### src/rtl/mem_arb.sv
// mem_arb: two-master arbiter for the shared memory port. It steers acks back to the owner and aborts with NXM on an ack timeout.
// Define MEM_ARB_RR_EN to select round-robin tie-breaking. When it is undefined, master 0 has fixed priority.
module mem_arb #(
    parameter int PADDR   = 22,
    parameter int WORD    = 36,
    parameter int TIMEOUT = 64
) (
    input  logic             clk,
    input  logic             reset,
    input  logic [PADDR-1:0] m0_addr,
    input  logic [PADDR-1:0] m1_addr,
    input  logic [WORD-1:0]  m0_write_data,
    input  logic [WORD-1:0]  m1_write_data,
    input  logic             m0_read,
    input  logic             m1_read,
    input  logic             m0_write,
    input  logic             m1_write,
    output logic [WORD-1:0]  m0_read_data,
    output logic [WORD-1:0]  m1_read_data,
    output logic             m0_read_ack,
    output logic             m1_read_ack,
    output logic             m0_write_ack,
    output logic             m1_write_ack,
    output logic             m0_nxm,
    output logic             m1_nxm,
    output logic [PADDR-1:0] mem_addr,
    output logic [WORD-1:0]  mem_write_data,
    output logic             mem_read,
    output logic             mem_write,
    input  logic [WORD-1:0]  mem_read_data,
    input  logic             mem_read_ack,
    input  logic             mem_write_ack,
    output logic [1:0]       owner
);

    typedef enum logic [1:0] {
        IDLE   = 2'd0,
        GRANT0 = 2'd1,
        GRANT1 = 2'd2
    } state_t;

    // The timeout fires in the grant cycle whose increment would reach TIMEOUT.
    localparam logic [7:0] LAST_COUNT = 8'(TIMEOUT - 1);

    state_t     state_q, state_d;
    logic [7:0] count_q, count_d;
    logic       req0, req1, pickM1;
    logic       selM1, selRead, selWrite, selReq, memAck;
    logic       readAckFwd, writeAckFwd, nxmPulse;

    assign req0 = m0_read | m0_write;
    assign req1 = m1_read | m1_write;

`ifdef MEM_ARB_RR_EN
    logic lastGrant_q, lastGrant_d;

    always_comb begin
        pickM1      = req1;
        lastGrant_d = lastGrant_q;
        if (req0 && req1) begin
            pickM1 = ~lastGrant_q;
        end
        if (state_q == IDLE && (req0 || req1)) begin
            lastGrant_d = pickM1;
        end
    end

    always_ff @(posedge clk) begin
        if (reset) begin
            lastGrant_q <= 1'b1;
        end else begin
            lastGrant_q <= lastGrant_d;
        end
    end
`else
    assign pickM1 = req1 & ~req0;
`endif

    assign selM1    = (state_q == GRANT1);
    assign selRead  = selM1 ? m1_read : m0_read;
    assign selWrite = selM1 ? m1_write : m0_write;
    assign selReq   = selRead | selWrite;
    assign memAck   = mem_read_ack | mem_write_ack;

    // Ack has priority over a master abort, which in turn suppresses the timeout.
    always_comb begin
        state_d     = state_q;
        count_d     = count_q;
        mem_read    = 1'b0;
        mem_write   = 1'b0;
        readAckFwd  = 1'b0;
        writeAckFwd = 1'b0;
        nxmPulse    = 1'b0;
        case (state_q)
            IDLE: begin
                count_d = '0;
                if (req0 || req1) begin
                    state_d = pickM1 ? GRANT1 : GRANT0;
                end
            end
            GRANT0, GRANT1: begin
                mem_read    = selRead;
                mem_write   = selWrite;
                readAckFwd  = mem_read_ack;
                writeAckFwd = mem_write_ack;
                if (memAck) begin
                    state_d = IDLE;
                end else if (!selReq) begin
                    state_d = IDLE;
                end else if (count_q == LAST_COUNT) begin
                    nxmPulse  = 1'b1;
                    mem_read  = 1'b0;
                    mem_write = 1'b0;
                    state_d   = IDLE;
                end else begin
                    count_d = count_q + 8'd1;
                end
            end
            default: begin
                state_d = IDLE;
            end
        endcase
    end

    always_ff @(posedge clk) begin
        if (reset) begin
            state_q <= IDLE;
            count_q <= '0;
        end else begin
            state_q <= state_d;
            count_q <= count_d;
        end
    end

    assign mem_addr       = selM1 ? m1_addr : m0_addr;
    assign mem_write_data = selM1 ? m1_write_data : m0_write_data;

    assign m0_read_data = mem_read_data;
    assign m1_read_data = mem_read_data;

    assign m0_read_ack  = readAckFwd & ~selM1;
    assign m1_read_ack  = readAckFwd & selM1;
    assign m0_write_ack = writeAckFwd & ~selM1;
    assign m1_write_ack = writeAckFwd & selM1;
    assign m0_nxm       = nxmPulse & ~selM1;
    assign m1_nxm       = nxmPulse & selM1;

    assign owner = {state_q != IDLE, selM1};

endmodule

### config.mk
export PLATFORM = asap7
export DESIGN_NAME = mem_arb
export DESIGN_NICKNAME = d
export VERILOG_FILES = /design/src/rtl/mem_arb.sv
export SDC_FILE = /design/constraint.sdc
export NUM_CORES = 1
export LEC_CHECK = 0
export ABC_CLOCK_PERIOD_IN_PS = 495
export BUFFER_PORTS_ARGS = -buffer_cell BUFx2_ASAP7_75t_R
export CAP_MARGIN = 20
export CORE_MARGIN = 1
export CORE_UTILIZATION = 36
export CORNER = BC
export CTS_CLUSTER_DIAMETER = 50
export DETAILED_ROUTE_END_ITERATION = 16
export PLACE_DENSITY_LB_ADDON = 0.3
export SYNTH_ARGS = -nofsm -noshare
export SYNTH_HDL_FRONTEND = slang
export SYNTH_SLANG_ARGS = --single-unit
### constraint.sdc
# times in ps, capacitances in fF
create_clock -name clk -period 495 [get_ports clk]
set_input_delay 99 -clock clk [delete_from_list [all_inputs] [get_ports clk]]
set_output_delay 99 -clock clk [all_outputs]
set_load 3 [all_outputs]
Yosys cells after proc, flatten, opt, wreduce, memory -nomap -nowiden:

Cells that the tools add are included.
W data, S select, Z words.

* add/sub/neg operators: 1
* multipliers: 0
* div/mod/pow operators: 0
* order comparisons: 0
* eq/ne operators: 8
* shift operators: 0
* mux-type cells: 28
* bitwise logic cells: 13
* reduce and logical (&&, ||, !) cells: 7

Operators with widths (count)
* $mux W36: 1
* $mux W8: 3
* $mux W22: 1
* $mux W1: 16
* $pmux W8 S2: 1
* $mux W2: 5
* $add A8 B1 Y8 const B: 1
* $eq A8 B6 Y1 const B: 1
* $ne A2 B2 Y1 const B: 4
* $and A1 B1 Y1: 7
* $ne A4 B4 Y1 const B: 1
* $or A1 B1 Y1: 4
* $pmux W2 S2: 1
* $reduce_and A4 Y1: 1
* $reduce_bool A2 Y1: 2
* $eq A2 B1 Y1 const B: 1
* $eq A2 B2 Y1 const B: 1
* $logic_not A2 Y1: 1
* $not A1 Y1: 2
* $reduce_and A2 Y1: 1
* $reduce_or A2 Y1: 1
* $logic_or A1 B1 Y1: 1

* bits in registers: 10
* bits in latches: 0
* RAM bits: 0
* bits in read-only memories: 0
* bits of input ports: 160
* memories kept: 0

Depth between registers and ports, before layout:

Gate-level depths: netlist (run 1).

* depth after elaboration: 7
* mapped depth: 6
* mapped depth without buffers: 5

Worst setup path before layout (run 1):

Ideal clock, no wire load.

* path type: input to output
* from: input port m1_read
* to: output port m0_nxm
* arrival time: 175.6 ps
* path slack: 220.4 ps
* stages on the path: 4
* path buffers: 0
* path through: OR2x2 > NOR3x1 > NOR3x1 > AND4x1

* word-level cells in the longest chain between the ends: 6

RTL lines
* start: declaration: RTL line 15 `input logic m1_read,`
* $mux W1: RTL line 80 `assign selRead = selM1 ? m1_read : m0_read;`
* $or A1 B1 Y1: RTL line 82 `assign selReq = selRead | selWrite;`
* $mux W1: RTL line 108 `end else if (!selReq) begin`
* $mux W1: RTL line 106 `if (memAck) begin`
* $mux W1: RTL line 94 `case (state_q)`
* $and A1 B1 Y1: RTL line 145 `assign m0_nxm = nxmPulse & ~selM1;`
* end: declaration: RTL line 24 `output logic m0_nxm,`

No other way between the ends.

Worst setup path in the final report (run 1):

* from: register state_q[1]
* to: output port mem_write

* word-level cells in the longest chain between the ends: 6

RTL lines
* start: declaration: RTL line 45 `state_t state_q, state_d;`
* start signal: assignment: RTL line 130 `state_q <= state_d;`
* $eq A2 B2 Y1: RTL line 79, 94
* $mux W1, on equally long branches: RTL line 81, 80
* $mux W1 or $or A1 B1 Y1 (tied branches): RTL line 110, 82
* $mux W1: RTL line 108
* $mux W1: RTL line 106
* $mux W1 (*): RTL line 94
* end: declaration: RTL line 29 `output logic mem_write,`

Every way passes the cells marked *; elsewhere a longest branch is shown, timed or not.

==> results.md, run 1 <==
* Die W at 10.8 microns
* H-tree levels at 1
* CTS buffer count at 3
* Initial core utilization at 0.367
* Remaining DRCs at 0
* Largest net degree at the start of global routing at 65
* Diodes inserted at 0
* Final number of setup-violating endpoints at 0
* Reg-to-Reg End: count_q[6]
* Worst skew pair latency at 31 ps
* Reg-to-reg startpoint: state_q[0]
* Hold buffers post-CTS at 0
* R2R setup slack at 240 ps
* Wirelength per Cell at 2.28 microns
* Reg area at 2.92 sq um
* Placed Cells at 470
* Hpwl dp at 904 microns
* Final Skew at 2.61 ps
* Synth Instances at 306
* Worst hold path endpoint: count_q[7]
* Post-CTS sizing at 0
* Cell Count, Final, Fillers Out at 474
* ANT nets after route at 0
* CTS tree: built
* Post-Syn Area at 27.7 sq um
* RSZ-0062 raised after global routing: false
* Num rows at 32
* Vias in the first global route at 2,967
* Worst-margin pin slew at 143 ps
* Seq/Total Area, Yosys at 0.105
* Place WS at 166 ps
* Worst path slowest cell: DFFHQNx1
* CTS root buf: BUFx2
* Die height at 10.8 microns
* Setup TNS at 0 ps
* Multi-input gate area at 17.1 sq um
* Final WS setup at 125 ps
* TritonRoute pass-1 iters at 3
* Number of vias per cell at 6.83
* Crit path from: state_q[1]
* CP Class: reg2out
* Status: finished clean
* Slew margin rel. at 0.555
* Routability cong. at 0.568
* Maximum vdd drop at 0.926 mV
* Ports at 300
* Core area at 75.6 sq um
* Required time of the critical path at 396 ps
* Layout Nets at 571
* Final period util at 0.748
* Cell mode on critical path: BUFx3
* First-pass GRT wire length at 1510 microns
* Worst-path clk slew at 17 ps
* Fin util at 0.493
* CP Max Fanout at 64
* Max Clk Rate at 2.70 GHz
* Critical path arrival at 271 ps
* HP Class: reg2reg
* Max Cap Viol at 0
* Register bit total from synthesis at 10
* Share of layout cells above drive strength 1 at 0.541
* Maximum clock path buffer count at 2
* Distinct cells, synth at 24
* Hold depth at 2
* Post-layout min period at 370 ps
* Leak at 22.4 nW
* Hold_sp: count_q[7]
* Design Power at 0.156 mW
* Synth warnings at 1
* Register-to-Register Path Depth at 5
* Via count at 3,236
* Critical Path, Cell by Cell: INVx1 > BUFx3 > NAND2x1 > BUFx3 > AO21x1 > AND2x2 > BUFx2
* Final hold violations at 0
* Total Wirelength at 1080 microns
* Port bufs at 191
* Tot GR Track Use at 0.103
* DR iter-0 viols at 99
* Congestion Overflow GR at 0
* Clock Sinks at 10
* Startpoint types: flop
* Worst setup EP type: primary output
* Pwr per Cell Area at 4190 nW/um^2
* Total die area at 116 sq um
* Setup Buffers After CTS at 0
* Fill count at 481
* Post-Syn Area per Cell at 0.0906 sq um
* CP peak stage delay at 58 ps
* Net count after synthesis at 466
* Layout area overhead at 34.4%
* Pins Over Slew Limit at 0
==> layout make-up <==
class / count / area share
Multi-Input combinational cell: 184 / 0.460
Inverter: 17 / 0.0199
Tap cell: 64 / 0.0501
Sequential cell: 10 / 0.0782
Timing Repair Buffer: 195 / 0.383
Clock buffer: 4 / 0.00899
==> state kept, by name, indices dropped and copies added (netlist names) <==
register / count
count_q: 8
state_q: 2
==> worst max-delay path, delay by kind of cell (launching register included) <==
kind	cells	cell delay (ps)
DFF	1	58
buffers and inverters	4	105
AOI/OAI and AO/OA	1	21
and+or+nand+nor	2	40
==> per-layer routing <==
layer,routed length (microns),part of all wire,track usage
M7,0,0,0
M6,17,0.016,0.0172
M5,138,0.13,0.0663
M4,205,0.19,0.0581
M3,394,0.36,0.168
M2,324,0.30,0.212
==> stage by stage <==
| stage | hold WS, ps | cell area [sq um] |
|---|---|---|
| floorplan | 47.3 | 27.7 |
| global placement | 49.2 | 36.9 |
| detailed placement | 50.1 | 36.9 |
| CTS | 50.3 | 37.3 |
| global route | 52.2 | 37.3 |
| finish | 50.6 | 37.3 |
==> worst max-delay path by stage <==
stage | endpoint | depth (start not counted)
floorplan | m0_nxm | 4
global placement | mem_read | 7
detailed placement | mem_write | 7
CTS | mem_write | 7
global route | mem_read | 7
finish | mem_write | 7
==> power by group <==
group          switching [mW]  internal, mW
logic                  0.0466        0.0509
clock network          0.0116        0.0130
registers             0.00299        0.0312
total                  0.0612        0.0951
==> cell families (layout without fill, tap and decap cells) <==
| group | count (synthesis) | count (layout) | synth area share |
|---|---|---|---|
| AOI/OAI and AO/OA | 78 | 78 | 0.267 |
| xor gates and xnor gates | 1 | 1 | 0.00578 |
| buffers and inverters | 112 | 216 | 0.277 |
| DFF | 10 | 10 | 0.105 |
| and+or+nand+nor | 105 | 105 | 0.346 |
==> synthesized netlist by cell type (all sizes together) <==
cell type	instances	area [sq um]
AO221	1	0.160
OA31	1	0.219
AND2	7	0.612
OR5	2	0.233
AND4	2	0.204
AND5	2	0.233
AO21	60	5.25
OR4	4	0.423
AND3	69	6.04
OR3	10	0.919
AO32	6	0.700
BUF	95	6.93
OA21	7	0.714
NOR2	4	0.350
NOR3	2	0.321
XOR2	1	0.160
OR2	2	0.175
DFFHQN	10	2.92
NAND2	1	0.0875
INV	17	0.744
OA211	2	0.233
AOI21	1	0.117
==> placed cells by master (no fill, tap or decap) <==
| cell type | synthesis | layout |
|---|---|---|
| BUFx2 | 95 | 194 |
| OR2x2 | 2 | 2 |
| NOR2x1 | 4 | 4 |
| OR3x1 | 9 | 9 |
| AOI21x1 | 1 | 1 |
| NAND2x1 | 1 | 1 |
| AND3x1 | 69 | 69 |
| BUFx4f | 0 | 1 |
| OA21x2 | 7 | 7 |
| OA211x2 | 2 | 2 |
| AO21x1 | 60 | 60 |
| AND5x1 | 2 | 2 |
| XOR2x2 | 1 | 1 |
| OR3x4 | 1 | 1 |
| AO32x1 | 6 | 6 |
| DFFHQNx1 | 10 | 10 |
| OR5x1 | 2 | 2 |
| AND4x1 | 2 | 2 |
| BUFx3 | 0 | 4 |
| INVx1 | 17 | 17 |
| OR4x2 | 1 | 1 |
| NOR3x1 | 2 | 2 |
| AND2x2 | 7 | 7 |
| OR4x1 | 3 | 3 |
| OA31x2 | 1 | 1 |
| AO221x2 | 1 | 1 |
(Power assumes the default switching activity.)
==> inputs of run 2 (changes only) <==
--- a/config.mk
+++ b/config.mk
@@ -5,11 +5,11 @@
 export SDC_FILE = /design/constraint.sdc
 export NUM_CORES = 1
 export LEC_CHECK = 0
-export ABC_CLOCK_PERIOD_IN_PS = 495
+export ABC_CLOCK_PERIOD_IN_PS = 390
 export BUFFER_PORTS_ARGS = -buffer_cell BUFx2_ASAP7_75t_R
 export CAP_MARGIN = 20
 export CORE_MARGIN = 1
-export CORE_UTILIZATION = 36
+export CORE_UTILIZATION = 34
 export CORNER = BC
 export CTS_CLUSTER_DIAMETER = 50
 export DETAILED_ROUTE_END_ITERATION = 16
==> constraint.sdc (replaced) <==
# times in ps, capacitances in fF
create_clock -name clk -period 390 [get_ports clk]
set_input_delay 78 -clock clk [delete_from_list [all_inputs] [get_ports clk]]
set_output_delay 78 -clock clk [all_outputs]
set_load 3 [all_outputs]
==> run 2 against run 1 <==
Compared with the run above:
- die area increased by 4.8%
- register-to-register slack got worse by 80 ps
- sequential share of layout area unchanged
- clock power decreased by 5%
- routed wire length decreased by 1.0%
- cell area unchanged
==> results.md, run 2 (synthesized netlist as in run 1, its figures left out) <==
* CP Max Fanout at 44
* Clock power frac at 0.122
* Maximum vdd drop at 0.944 mV
* Most frequent cells in the layout: BUFx2, AND3x1, AO21x1, INVx1, DFFHQNx1
* Biggest register: count_q
* Slew margin rel. at 0.599
* Largest regs: count_q: 8 flops, state_q: 2 flops
* Worst-margin pin slew at 128 ps
* Remaining DRCs at 0
* Worst skew pair latency at 29 ps
* M2 GRT Util at 0.236
* Layout area overhead at 34.4%
* Max Cap Viol at 0
* Worst path slowest cell: DFFHQNx1
* ANT nets after route at 0
* Number of vias per cell at 6.81
* Clock Sinks at 10
* CTS root buf: BUFx2
* Startpoint types: flop
* Share of layout cells above drive strength 1 at 0.540
* Congestion Overflow GR at 0
* TritonRoute pass-1 iters at 3
* Ports at 300
* Required time of the critical path at 312 ps
* Max reg flops at 8
* CTS buffer count at 3
* Total die area at 122 sq um
* Register-to-Register Path Depth at 6
* Via count at 3,235
* CTS tree: built
* Grt M3 use at 0.150
* Final WS setup at 73.9 ps
* Worst hold path endpoint: count_q[7]
* H-tree levels at 1
* CP Class: reg2out
* RSZ-0062 raised after global routing: false
* Layout Nets at 571
* Final period util at 0.810
* Worst-path clk slew at 14 ps
* Maximum clock path buffer count at 2
* DR iter-0 viols at 87
* Busiest layer in global routing: M2
* Worst setup EP type: primary output
* Largest net degree at the start of global routing at 64
* Sw Share at 0.396
* Die height at 11.0 microns
* Core area at 79.9 sq um
* Reg-to-Reg End: count_q[6]
* Pins Over Slew Limit at 0
* Total Wirelength at 1070 microns
* Diodes inserted at 0
* Pwr per Cell Area at 5110 nW/um^2
* Num rows at 33
* Hold buffers post-CTS at 0
* Reg-to-reg startpoint: state_q[0]
* Die W at 11.0 microns
* First-pass GRT wire length at 1530 microns
* Share of power burned in registers at 0.213
* Logic pwr share at 0.665
* Wirelength per Cell at 2.25 microns
* HP Class: reg2reg
* Commonest non-fill, non-tap cell in the layout: BUFx2
* Hpwl dp at 882 microns
* Hold_sp: count_q[7]
* Leak at 22.4 nW
* GR Util M4 at 0.0476
* Status: finished clean
* Critical Path, Cell by Cell: INVx1 > NAND2x1 > BUFx6f > AO21x1 > BUFx2
* Vias in the first global route at 2,935
* Place WS at 109 ps
* Critical path arrival at 238 ps
* Final number of setup-violating endpoints at 0
* Routability cong. at 0.559
* CP peak stage delay at 56 ps
* P_int at 0.115 mW
* Setup Buffers After CTS at 0
* Port bufs at 191
* R2R setup slack at 160 ps
* NetSw at 0.0755 mW
* Post-layout min period at 316 ps
* Final hold violations at 0
* Tot GR Track Use at 0.0980
* Final Skew at 1.56 ps
* Setup TNS at 0 ps
* Hold depth at 2
* Post-CTS sizing at 0
* Max Clk Rate at 3.16 GHz
* Initial core utilization at 0.347
run 2: how the worst max path moves through the flow:
stage	from	end	slack, ps	cells after the start
after global routing	state_q[1]	mem_addr[10]	65	5
final	state_q[1]	mem_addr[8]	74	5
after detailed placement	state_q[0]	m0_nxm	109	6
after global placement	state_q[0]	m0_nxm	111	6
after floorplan	state_q[1]	mem_write	148	6
after CTS	state_q[0]	m0_nxm	76	6
run 2: cell type report:
| type | instances | area (sq um) |
|---|---|---|
| clock buffer | 3 | 0.219 |
| fill | 484 | 42.6 |
| inverter | 17 | 0.744 |
| multi-input combinational | 184 | 17.1 |
| sequential | 10 | 2.92 |
| tap | 66 | 1.92 |
| timing repair buffer | 195 | 14.3 |
run 2: critical path: cells and delay by family, from the launching register on:
family,cells,cell delay (ps)
compound gates,1,21
buf+inv,3,67
flops,1,56
simple gates,1,50
run 2: metrics by stage:
step	util	std cells	cell area (sq um)	power (mW)	hold WS [ps]
2_1_floorplan	-	306	27.7	0.145	47.3
3_3_place_gp	0.464	472	37.1	0.168	49.5
3_5_place_dp	0.464	472	37.1	0.169	49.4
4_1_cts	0.467	475	37.3	0.191	49.6
5_1_grt	0.467	475	37.3	0.197	51.4
6_report	0.467	475	37.3	0.190	49.7
run 2: metal layers:
metal	up-vias	wire (microns)
M5	38	87
M2	1519	412
M4	155	165
M3	307	386
M1	1212	-
M7	-	0
M6	4	17
run 2: power groups by stage:
stage / Sequential [mW] / Clock, mW / Combinational (mW)
2_1_floorplan: 0.0416 / 0 / 0.103
5_1_grt: 0.0407 / 0.0246 / 0.131
3_5_place_dp: 0.0419 / 0 / 0.127
6_report: 0.0406 / 0.0233 / 0.127
3_3_place_gp: 0.0419 / 0 / 0.126
4_1_cts: 0.0406 / 0.0234 / 0.127
==> inputs of run 3 (changes only) <==
--- a/config.mk
+++ b/config.mk
@@ -5,11 +5,12 @@
 export SDC_FILE = /design/constraint.sdc
 export NUM_CORES = 1
 export LEC_CHECK = 0
-export ABC_CLOCK_PERIOD_IN_PS = 390
+export ABC_AREA = 1
+export ABC_CLOCK_PERIOD_IN_PS = 290
 export BUFFER_PORTS_ARGS = -buffer_cell BUFx2_ASAP7_75t_R
 export CAP_MARGIN = 20
 export CORE_MARGIN = 1
-export CORE_UTILIZATION = 34
+export CORE_UTILIZATION = 32
 export CORNER = BC
 export CTS_CLUSTER_DIAMETER = 50
 export DETAILED_ROUTE_END_ITERATION = 16
==> constraint.sdc (replaced) <==
# times in ps, capacitances in fF
create_clock -name clk -period 290 [get_ports clk]
set_input_delay 58 -clock clk [delete_from_list [all_inputs] [get_ports clk]]
set_output_delay 58 -clock clk [all_outputs]
set_load 3 [all_outputs]
==> run 3 against run 2 <==
Compared with the run above:
- sequential power increased by 42%
- clock power increased by 82%
- critical path type unchanged
- synthesized area increased by 8.5%
- clock skew increased by 0.69 ps
- first-iteration DRC count decreased by 54%
- largest power group unchanged
- global-route usage decreased by 1.5 points
- utilization decreased by 2.9 points
- critical endpoint is now mem_write_data[32]
- sequential share of layout area decreased by 0.49 points
- combinational power increased by 49%
==> results.md, run 3 <==
* Share of layout cells above drive strength 1 at 0.522
* Area share of the largest cell type after synthesis at 0.221
* WL M4 at 169 microns
* Register bit total from synthesis at 10
* Sw Share at 0.433
* Tot GR Track Use at 0.0835
* Multi-input gate area at 19.2 sq um
* Layout area overhead at 32.9%
* Congestion Overflow GR at 0
* Most frequent cells in the layout: BUFx2, AO21x1, AND3x1, INVx1, NOR2x1
* Synth warnings at 1
* CTS root buf: BUFx2
* Final number of setup-violating endpoints at 0
* Final hold violations at 0
* Wl on M2 at 314 microns
* Final period util at 0.967
* Worst setup EP type: primary output
* TritonRoute pass-1 iters at 4
* Hold depth at 2
* Hold buffers post-CTS at 0
* Port bufs at 191
* Biggest register: count_q
* P_int at 0.164 mW
* Layout Nets at 594
* Worst skew pair latency at 30 ps
* ANT nets after route at 0
* Fill count at 521
* Largest net degree at the start of global routing at 48
* NetSw at 0.126 mW
* Register-to-Register Path Depth at 7
* Clock Sinks at 10
* Remaining DRCs at 0
* Count leader, synth: BUFx2
* DR iter-0 viols at 40
* Ports at 300
* RSZ-0062 raised after global routing: false
* Status: finished clean
* Top post-synthesis cells by area: BUFx2, AO21x1, AND3x1
* CP Max Fanout at 47
* Largest regs: count_q: 8 flops, state_q: 2 flops
* Max Clk Rate at 3.57 GHz
* First-pass GRT wire length at 1500 microns
* Final Skew at 2.25 ps
* Die height at 11.7 microns
* Diodes inserted at 0
* Maximum vdd drop at 1.45 mV
* Number of vias per cell at 6.42
* Core area at 91.3 sq um
* Most frequent cells after synthesis: BUFx2, AO21x1, AND3x1
* CP Class: reg2out
* Distinct cells, synth at 22
* Num rows at 35
* Seq/Total Area, Yosys at 0.0969
* Total die area at 137 sq um
* Worst hold margin at 45.6 ps
* Slew margin rel. at 0.727
* Pins Over Slew Limit at 0
* Via count at 3,227
* Max reg flops at 8
* Post-Syn Area at 30.1 sq um
* Synth Flop Type: DFFHQNx1
* Reg area at 2.93 sq um
* Fin util at 0.438
* Leak at 23.8 nW
* Net count after synthesis at 486
* CTS tree: built
* Setup TNS at 0 ps
* Worst-margin pin slew at 87.5 ps
* Max Cap Viol at 0
* M3 WL at 399 microns
* Share of power burned in registers at 0.199
* Startpoint types: flop
* Async SR Flop Fraction at 0
* Maximum clock path buffer count at 2
* Dominant cell type by area after synthesis: BUFx2
* Initial core utilization at 0.329
* Required time of the critical path at 232 ps
* Die W at 11.7 microns
* Synth Instances at 326
* Wirelength per Cell at 2.03 microns
* Hpwl dp at 870 microns
* H-tree levels at 1
* Critical path arrival at 222 ps
* HP Class: in2reg
* Clock power frac at 0.147
* CTS buffer count at 3
* Pwr per Cell Area at 7250 nW/um^2
* Worst-path clk slew at 17 ps
* Routability cong. at 0.522
* Total Wirelength at 1020 microns
* Post-Syn Area per Cell at 0.0923 sq um
* Vias in the first global route at 3,027
* Logic pwr share at 0.654
* Post-layout min period at 280 ps
* Commonest non-fill, non-tap cell in the layout: BUFx2
## run 3: cells by family after synthesis
kind of cell	Yosys count	synth area share
xor+xnor	2	0.0107
simple gates	109	0.336
buf+inv	115	0.268
compound gates	90	0.288
flops	10	0.0969
## run 3: path summary, 6_finish.rpt
path	slack [ps]	start	endpoint
worst min-delay path	46	reset	count_q[3]
worst max register to register	55	state_q[0]	count_q[0]
worst max-delay path	10	state_q[1]	mem_write_data[32]
worst min register to register	51	count_q[3]	count_q[3]
## run 3: stage by stage
step                      area [sq um]  total power [mW]  setup slack [ps]  std cells
after floorplan                   30.1             0.215              55.3        326
after global placement            39.5             0.249              35.2        498
after detailed placement          39.5             0.250              31.2        498
after CTS                         39.9             0.291              4.00        503
after global routing              40.0             0.300              1.37        503
final                             40.0             0.290              9.60        503
## run 3: layout make-up
cell class,count,area share
Clock buffer,4,0.00839
Inverter,20,0.0241
Multi-Input combinational cell,201,0.479
Sequential cell,10,0.0733
Tap cell,70,0.0511
Timing Repair Buffer,198,0.364
## run 3: worst max-delay path, cell delays in order (launching register included)
cell and delay [ps]:
DFFHQNx2 58, INVx4 21, BUFx4 45, AND3x1 28, AO21x1 12, BUFx2 16
## run 3: repair_timing
item                                    in CTS  in global routing
pin swaps                                    1                  0
resized for setup                            0                  3
endpoints found under the setup margin       4                 39
setup buffers                                1                  0
## run 3: routing by layer
metal,global-route usage,share of wire
M2,0.171,0.31
M3,0.149,0.39
M4,0.0394,0.17
M5,0.0447,0.12
M6,0.0139,0.016
M7,0,0
## run 3: power groups by stage
stage,Sequential (mW),Clock [mW],Combinational [mW]
6_report,0.0577,0.0425,0.189
2_1_floorplan,0.0572,0,0.158
5_1_grt,0.0579,0.0449,0.197
4_1_cts,0.0574,0.0427,0.191
3_5_place_dp,0.0593,0,0.190
3_3_place_gp,0.0592,0,0.190
